### config.mk
export PLATFORM = ihp-sg13g2
export DESIGN_NAME = gate_delay_multi
export DESIGN_NICKNAME = d
export VERILOG_FILES = /design/src/rtl/gate_dly_pkg.sv /design/src/rtl/gate_dly_chan.sv /design/src/rtl/gate_delay_multi.sv
export SDC_FILE = /design/constraint.sdc
export NUM_CORES = 2
export LEC_CHECK = 0
export ABC_AREA = 1
export CELL_PAD_IN_SITES_DETAIL_PLACEMENT = 0
export CELL_PAD_IN_SITES_GLOBAL_PLACEMENT = 1
export CORE_MARGIN = 20
export CORE_UTILIZATION = 45
export DETAILED_ROUTE_END_ITERATION = 10
export DONT_BUFFER_PORTS = 1
export GPL_TIMING_DRIVEN = 1
export MAX_ROUTING_LAYER = Metal4
export PLACE_DENSITY_LB_ADDON = 0.1
export SYNTH_ARGS = -nofsm -noshare
export SYNTH_HDL_FRONTEND = slang
export SYNTH_SLANG_ARGS = --single-unit
### constraint.sdc
create_clock -name Clk -period 11 [get_ports Clk]
set_input_delay 1.1 -clock Clk [delete_from_list [all_inputs] [get_ports Clk]]
set_output_delay 1.1 -clock Clk [all_outputs]
set_load 0.02 [all_outputs]
### src/rtl/gate_dly_pkg.sv
// gate_dly_pkg: channel FSM encoding and default sizing shared by gate_delay_multi
package gate_dly_pkg;
    localparam int GDM_NCH = 4;
    localparam int GDM_N = 32;
    typedef enum logic [1:0] {IDLE = 2'd0, DELAY = 2'd1, HIGH = 2'd2, HOLD = 2'd3} gdm_state_e;
endpackage

### src/rtl/gate_dly_chan.sv
// gate_dly_chan: one trigger-to-gate channel; GDM_RETRIGGER_EN adds the Retrig input
module gate_dly_chan
    import gate_dly_pkg::*;
#(
    parameter int N = GDM_N
) (
    input  logic         Clk,
    input  logic         Rst,
    input  logic         Inp,
    input  logic         Pol,
    input  logic         En,
    input  logic [N-1:0] Delay,
    input  logic [N-1:0] Width,
`ifdef GDM_RETRIGGER_EN
    input  logic         Retrig,
`endif
    output logic         Q,
    output logic         Busy
);
    gdm_state_e state;
    logic s1, s2, s3, trig, go, done;
    logic [N-1:0] dcnt, wcnt, mcnt;
    assign trig = s2 & ~s3;
`ifdef GDM_RETRIGGER_EN
    assign go = En & trig & (state == IDLE || (Retrig && (state == DELAY || state == HIGH)));
`else
    assign go = En & trig & (state == IDLE);
`endif
    // follow mode closes the gate once its length catches up with the measured input
    assign done = (Width != '0) ? (wcnt == Width) : (wcnt == mcnt && !s2);
    always_ff @(posedge Clk or posedge Rst)
        if (Rst) begin
            s1 <= 1'b0;
            s2 <= 1'b0;
            s3 <= 1'b0;
            state <= IDLE;
            Q <= 1'b0;
            Busy <= 1'b0;
            dcnt <= '0;
            wcnt <= '0;
            mcnt <= '0;
        end else begin
            s1 <= Inp ^ Pol;
            s2 <= s1;
            s3 <= s2;
            if (go)
                mcnt <= N'(1);
            else if (state != IDLE && s2 && mcnt != '1)
                mcnt <= mcnt + N'(1);
            if (!En) begin
                state <= IDLE;
                Q <= 1'b0;
                Busy <= 1'b0;
            end else if (go) begin
                Busy <= 1'b1;
                if (Delay == '0) begin
                    state <= HIGH;
                    Q <= 1'b1;
                    wcnt <= N'(1);
                end else begin
                    state <= DELAY;
                    Q <= 1'b0;
                    dcnt <= Delay;
                end
            end else
                case (state)
                    IDLE: ;
                    DELAY:
                        if (dcnt == N'(1)) begin
                            state <= HIGH;
                            Q <= 1'b1;
                            wcnt <= N'(1);
                        end else
                            dcnt <= dcnt - N'(1);
                    HIGH:
                        if (done) begin
                            state <= HOLD;
                            Q <= 1'b0;
                        end else
                            wcnt <= wcnt + N'(1);
                    HOLD:
                        if (!s2) begin
                            state <= IDLE;
                            Busy <= 1'b0;
                        end
                endcase
        end
endmodule

### src/rtl/gate_delay_multi.sv
// gate_delay_multi: NCH independent trigger gate/delay channels; GDM_RETRIGGER_EN adds the Retrig port
module gate_delay_multi
    import gate_dly_pkg::*;
#(
    parameter int NCH = GDM_NCH,
    parameter int N = GDM_N
) (
    input  logic             Clk,
    input  logic             Rst,
    input  logic [NCH-1:0]   Inp,
    input  logic [NCH-1:0]   Pol,
    input  logic [NCH-1:0]   En,
    input  logic [NCH*N-1:0] Delay,
    input  logic [NCH*N-1:0] Width,
`ifdef GDM_RETRIGGER_EN
    input  logic [NCH-1:0]   Retrig,
`endif
    output logic [NCH-1:0]   Q,
    output logic [NCH-1:0]   Busy
);
    for (genvar i = 0; i < NCH; i++) begin : g_ch
        gate_dly_chan #(.N(N)) u_chan (
            .Clk(Clk),
            .Rst(Rst),
            .Inp(Inp[i]),
            .Pol(Pol[i]),
            .En(En[i]),
            .Delay(Delay[i*N +: N]),
            .Width(Width[i*N +: N]),
`ifdef GDM_RETRIGGER_EN
            .Retrig(Retrig[i]),
`endif
            .Q(Q[i]),
            .Busy(Busy[i])
        );
    end
endmodule
======== Yosys cells after proc, flatten, opt, wreduce, memory -nomap -nowiden ========
Cells that the tools add are included.
cells by class
  $add $sub $neg .......................... 12
  multipliers ............................. 0
  div/mod/pow operators ................... 0
  $lt $le $gt $ge ......................... 0
  equal/unequal tests ..................... 76
  shift operators ......................... 0
  multiplexer cells ....................... 116
  bitwise operators ....................... 20
  reductions and logical operators ........ 64
operators with widths
  operator                                             count
  two-way mux 32 bit                                   40
  adder 32 x 1 -> 32 bit (second input constant)       8
  == test 32 bit                                       8
  one-hot mux 32 bit (2 select lines)                  4
  == test 32 x 1 -> 1 bit (second input constant)      4
  zero test 32 bit                                     4
  != test 32 bit (second input constant)               4
  nonzero test 32 bit                                  4
  subtractor 32 x 1 -> 32 bit (second input constant)  4
  two-way mux 2 bit                                    24
  two-way mux 1 bit                                    40
  != test 4 x 2 -> 1 bit (second input constant)       8
  AND reduction 4 bit                                  8
  != test 3 x 1 -> 1 bit (second input constant)       8
  one-hot mux 2 bit (3 select lines)                   4
  nonzero test 2 bit                                   12
  != test 5 x 1 -> 1 bit (second input constant)       4
  AND reduction 5 bit                                  4
  == test 2 bit (second input constant)                8
  != test 2 bit (second input constant)                8
  != test 4 x 1 -> 1 bit (second input constant)       4
  != test 4 bit (second input constant)                4
  bitwise AND 1 bit                                    12
  logical AND 1 bit                                    12
  12 further kinds                                     48
storage, ports and cells
  register bits ........................... 412
  bits in latches ......................... 0
  RAM bits ................................ 0
  bits in read-only memories .............. 0
  input port bits ......................... 270
  output and inout bits ................... 8
  memories kept ........................... 0

======== Longest topological paths before layout ========
  word-level depth ........................ 7
  gate-level depth with buffers ........... 32

======== Cells and area by module ========
Synthesis repeated with hierarchy kept, for this count alone.
second synthesis, totals
  cells, all modules ...................... 3541
  area total of the unflattened synthesis .. 48676.6 µm²
by module, submodules not included
  module                               instances  cells an instance  area each (µm²)  seq. area each (µm²)
  gate_dly_chan at g_ch[0].u_chan ...  2          910                12279.2          5045.8
  gate_dly_chan at g_ch[3].u_chan      1          859                12165.3          5045.8
  gate_dly_chan at g_ch[2].u_chan      1          862                11952.9          5045.8

======== Worst setup path after synthesis ========
No wires, ideal clock.
  path kind ............................... input to register
  from .................................... input port Width[48]
  to ...................................... register g_ch[1].u_chan.wcnt[12]
  arrival ................................. 2.818 ns
  slack ................................... 8.057 ns
  stages on the path ...................... 17
  path through ............................ nor4_1 > and4_1 > nand4_1 > nand3b_1 > nand3_1 > nand3_1 > nand2_1 > buf_1 > nor2_1 > inv_1 > nor4_1 > nand2_1 > nor2_1 > nand2_1 > nor3_1 > and2_1 > nor3_1
on the way
  longest elaborated chain between the ends .. 4
  elaborated cells on any way between the ends .. 5
ends and longest elaborated chain
  element                                                line                    RTL
  start, declared                                        gate_delay_multi.sv:14  input logic [NCH*N-1:0] Width,
  == test 32 bit or nonzero test 32 bit (tied branches)  gate_dly_chan.sv:30     assign done = (Width != '0) ? (wcnt == Width) : (wcnt == mcnt && !s2);
  two-way mux 1 bit *                                    gate_dly_chan.sv:30
  != test 3 x 2 -> 1 bit (no line) *                     n/a
  AND reduction 5 bit (no line) *                        n/a
  end signal, assigned                                   gate_dly_chan.sv:80     wcnt <= wcnt + N'(1);
  end, declared                                          gate_dly_chan.sv:22     logic [N-1:0] dcnt, wcnt, mcnt;
Mark *: on every way between the ends. The rest lies on a longest branch, timed or not.
A chain may end at the register's enable or synchronous reset.

======== Worst setup path in the final report ========
  from .................................... register g_ch[1].u_chan.mcnt[0]
  to ...................................... register g_ch[1].u_chan.mcnt[26]
on the way
  longest elaborated chain between the ends .. 3
  elaborated cells on any way between the ends .. 6
ends and longest elaborated chain
  element                                                   line                                      RTL
  start, declared                                           gate_dly_chan.sv:22
  start signal, assigned                                    gate_dly_chan.sv:49                       mcnt <= mcnt + N'(1);
  adder 32 x 1 -> 32 bit or != test 32 bit (tied branches)  gate_dly_chan.sv:49, gate_dly_chan.sv:48
  two-way mux 32 bit or logical AND 1 bit (tied branches)   gate_dly_chan.sv:48                       else if (state != IDLE && s2 && mcnt != '1)
  two-way mux 32 bit or nonzero test 2 bit (tied branches)  n/a
Several ways; a longest one is shown, not always the timed one. The select of a mux whose other input is x is not followed.

==> impl_results.rst <==
.. list-table::
   :header-rows: 1

   * - Metric
     - Value
   * - Setup skew after layout
     - between 0.01 and 0.015 ns
   * - Port Buf Inserts
     - 0
   * - Clock root buffer
     - sg13g2_buf_16
   * - Dominant cell type by area after synthesis
     - sg13g2_dfrbpq_1
   * - Fraction of layout cells with a size suffix above 1
     - 0.0470
   * - Startpoint-to-endpoint class of the critical path
     - flip-flop to flip-flop
   * - Power per Cell Area
     - about 110 nW/um^2
   * - Reg clk slew, reported paths
     - 0.03 ns
   * - DR vias/cell
     - 6.66
   * - Number of buffers inserted to repair setup after CTS
     - 0
   * - Die width
     - 369 um
   * - Total Die Area
     - 136000 um^2
   * - Layout overhead on the synthesized area
     - 2.96%
   * - Max Buffers Root-to-Sink
     - 3
   * - Synth Instances
     - around 3600
   * - Origin of the worst min-delay path
     - g_ch[2].u_chan.s1
   * - CTS tree
     - built
   * - Setup TNS
     - 0 ns
   * - Biggest cell delay along the critical path
     - ~0.41 ns
   * - Critical path startpoint
     - g_ch[1].u_chan.mcnt[0]
   * - Fraction of the cycle the final worst path needs
     - 0.403
   * - Most numerous cell types in the synthesized netlist
     - sg13g2_inv_1, sg13g2_nand2_1, sg13g2_dfrbpq_1, sg13g2_nor2_1, sg13g2_o21ai_1
   * - Depth of the worst register-to-register path
     - 20
   * - Count of final setup violators
     - 0
   * - Worst-case setup slack after placement
     - ~6.7 ns
   * - Static Leak
     - between 3000 and 4000 nW
   * - R2r startpoint
     - g_ch[1].u_chan.mcnt[0]
   * - Worst path arrival time
     - around 4.6 ns
   * - WHS Path Cells
     - 0
   * - Number of global-route vias before repair
     - approximately 24000
   * - Clock sink total
     - just over 400
   * - Worst-skew pair later-pin latency
     - 0.30 ns
   * - Routed wirelength normalized by instance count
     - roughly 31 um
   * - Top-level port count
     - roughly 280
   * - Largest net degree at the start of global routing
     - 9
   * - Max-cap viol count
     - 0
   * - Maximum level of the CTS H-tree
     - 3
   * - Number of max-fanout violations in the final report
     - 0
   * - CTS Buf Count
     - 61
   * - Final weighted congestion in routability-driven placement
     - roughly 0.70
   * - Category of the worst setup path capture point
     - flip-flop
   * - Smallest setup slack after layout
     - 6.56 ns
   * - DRT iter0 DRCs
     - roughly 1100
   * - Register bit total from synthesis
     - between 400 and 500
   * - Worst slew margin relative to its limit
     - 0.835
   * - Overall power
     - 5.48 mW
   * - Yosys top cell area share
     - 0.415
   * - Final cell utilization of the core
     - 0.469
   * - Remaining global-route overflow
     - 0
   * - Number of library cell types mapped by synthesis
     - 38
   * - Hold path endpoint
     - g_ch[2].u_chan.s2
   * - Top_reg_cell synth
     - sg13g2_dfrbpq_1
   * - Hold Violations, Final
     - 0
   * - F_max
     - roughly 230 MHz
   * - Worst Tran Pin Value
     - 0.413 ns
   * - Crit Reg-Reg Endpoint
     - g_ch[1].u_chan.mcnt[26]
   * - Final Instance Area
     - 50100 um^2
   * - Global-route wire length before repair
     - about 170 mm
   * - DRT Wirelength
     - about 110 mm
   * - Number of search-and-repair iterations in the first detailed-routing pass
     - 4
   * - Number of max-slew violations in the final report
     - 0
   * - Number of vias after detailed routing
     - 23600
   * - Metal3 Routed Length
     - ~53 mm
   * - Largest cells by area after synthesis
     - sg13g2_dfrbpq_1, sg13g2_nand2_1, sg13g2_o21ai_1, sg13g2_nor2_1, sg13g2_inv_1
   * - Cell Chain, Critical Path
     - nand2_2 -> nor3_2 -> nand4_1 -> nor3_2 -> nand4_1 -> nor3_2 -> nand4_1 -> nor3_2 -> nand4_1 -> nor3_2 -> nand4_1 -> nor3_2 -> nand4_1 -> nand2_2 -> inv_8 -> buf_1 -> buf_1 -> buf_1 -> nand2_2 -> nand2_2
   * - Cts hold-fix bufs
     - 0
   * - Critical Path Start Type
     - flip-flop
   * - Syn nets
     - slightly below 4000
   * - Synthesized area per cell
     - approximately 13 um^2
   * - Sequential share of the synthesized area
     - 0.415
   * - Number of standard-cell rows in the floorplan
     - 86
   * - Wire length the detailed router placed on Metal2
     - ~53 mm
   * - Layout net count
     - roughly 3800
   * - Cell with the most instances after synthesis
     - sg13g2_inv_1
   * - Worst min-delay path class
     - flip-flop to flip-flop
   * - Tapcell Cnt
     - 0
   * - Initial cell density of the core
     - 0.456
   * - Final ANT Viol Nets
     - 0
   * - Die Span Y
     - 369 um
   * - Result of the run
     - finished, final reports clean
   * - Required time of the critical path
     - around 11 ns
   * - Largest fanout on the critical path
     - 8
   * - Metal4 wirelength from detailed routing
     - roughly 2.6 mm
   * - Final period demand of the worst path
     - 4.44 ns
   * - Highest ir drop seen on vdd
     - roughly 0.0078 V
   * - Antenna diode count
     - 0
   * - Global-route usage over all layers
     - 0.140
   * - Post-synthesis instance area
     - between 40000 and 50000 um^2
   * - Worst R2R Setup Slack
     - roughly 6.6 ns
   * - Post-CTS Resized
     - 0
   * - Residual DRC count
     - 0
   * - Post-detailed-placement half-perimeter wirelength
     - 88.5 mm
   * - Initial antenna violation count
     - 0
   * - Yosys warning count
     - 1
   * - Core area
     - between 100000 and 150000 um^2
   * - Setup repair after global routing missed its margin
     - no
   * - Cell with the largest stage delay on the worst path
     - sg13g2_nand4_1
   * - DP Area
     - roughly 47000 um^2
-- power breakdown --
part	switching (mW)	internal, mW
clock network	0.466	0.859
logic	0.737	0.472
registers	0.305	2.64
-- per-layer routing --
metal   share of wire  GRT usage  vias up
Metal1              -          -    12000
Metal2           0.49      0.229    11100
Metal3           0.49      0.179      443
Metal4          0.024    0.00188        0
Metal5              0          -        -
-- stage by stage --
| stage | hold WS, ns | cells |
|---|---|---|
| 2_1_floorplan | 0.184 | 3606 |
| 5_1_grt | 0.193 | 3535 |
| 3_3_place_gp | 0.185 | 3469 |
| 4_1_cts | 0.189 | 3535 |
| 3_5_place_dp | 0.184 | 3469 |
| 6_report | 0.190 | 3535 |
-- registers in the layout, summed over array words and instances, names as in the netlist, 8 cells and up --
signal / count
g_ch.u_chan.mcnt: 128
g_ch.u_chan.state: 8
g_ch.u_chan.dcnt: 128
g_ch.u_chan.wcnt: 128
-- layout make-up --
type / instances / area [um^2]
clock inverters: 1 / 10.9
flip-flops and latches: 412 / 20200
inverters: 448 / 2470
fillers: 6489 / 56600
multi-input cells: 2410 / 23000
clock buffers: 65 / 2950
repair buffers: 199 / 1440
-- worst max path at each step --
stage	end	slack, ns	cells past startpoint
after global routing	g_ch[1].u_chan.mcnt[24]	6.16	20
after global placement	g_ch[1].u_chan.mcnt[24]	7.05	20
after floorplan	g_ch[0].u_chan.Busy	2.76	1
after CTS	g_ch[1].u_chan.mcnt[24]	6.62	20
final	g_ch[1].u_chan.mcnt[26]	6.56	20
after detailed placement	g_ch[1].u_chan.mcnt[25]	6.67	20
-- logic make-up after synthesis --
kind of cell / after synthesis / share of synthesized area
muxes: 3 / 0.00112
buffers and inverters: 784 / 0.112
xor gates and xnor gates: 241 / 0.0719
DFF: 412 / 0.415
AOI/OAI and AO/OA: 614 / 0.121
and+or+nand+nor: 1552 / 0.280
-- critical path: cells and delay by family (launching register included) --
family	cells	cell delay, ns
buf+inv	4	0.62
flops	1	0.25
simple gates	16	3.45
-- cells in the final DEF, fill, tap and decap left out --
cell,instances
sg13g2_xor2_1,147
sg13g2_o21ai_1,312
sg13g2_and3_1,12
sg13g2_buf_16,65
sg13g2_a21oi_2,1
sg13g2_inv_2,3
sg13g2_inv_1,442
sg13g2_nor4_1,135
sg13g2_nor2_2,14
sg13g2_nor2b_1,32
sg13g2_and4_1,6
sg13g2_nand2_1,416
sg13g2_nor3_1,125
sg13g2_nor3_2,28
sg13g2_or3_1,1
sg13g2_nand2_2,48
sg13g2_nor2b_2,1
sg13g2_and3_2,2
sg13g2_nand2b_1,43
sg13g2_nand4_1,89
sg13g2_or2_1,1
sg13g2_inv_4,3
sg13g2_a21o_1,30
sg13g2_nand3_1,220
sg13g2_and2_1,25
sg13g2_a21oi_1,196
sg13g2_xnor2_1,94
sg13g2_inv_8,1
sg13g2_buf_1,199
sg13g2_mux2_1,3
sg13g2_nor2_1,335
sg13g2_dfrbpq_1,412
sg13g2_a22oi_1,56
sg13g2_nand3b_1,19
sg13g2_a221oi_1,19
Power figures use the tool's default switching activity.
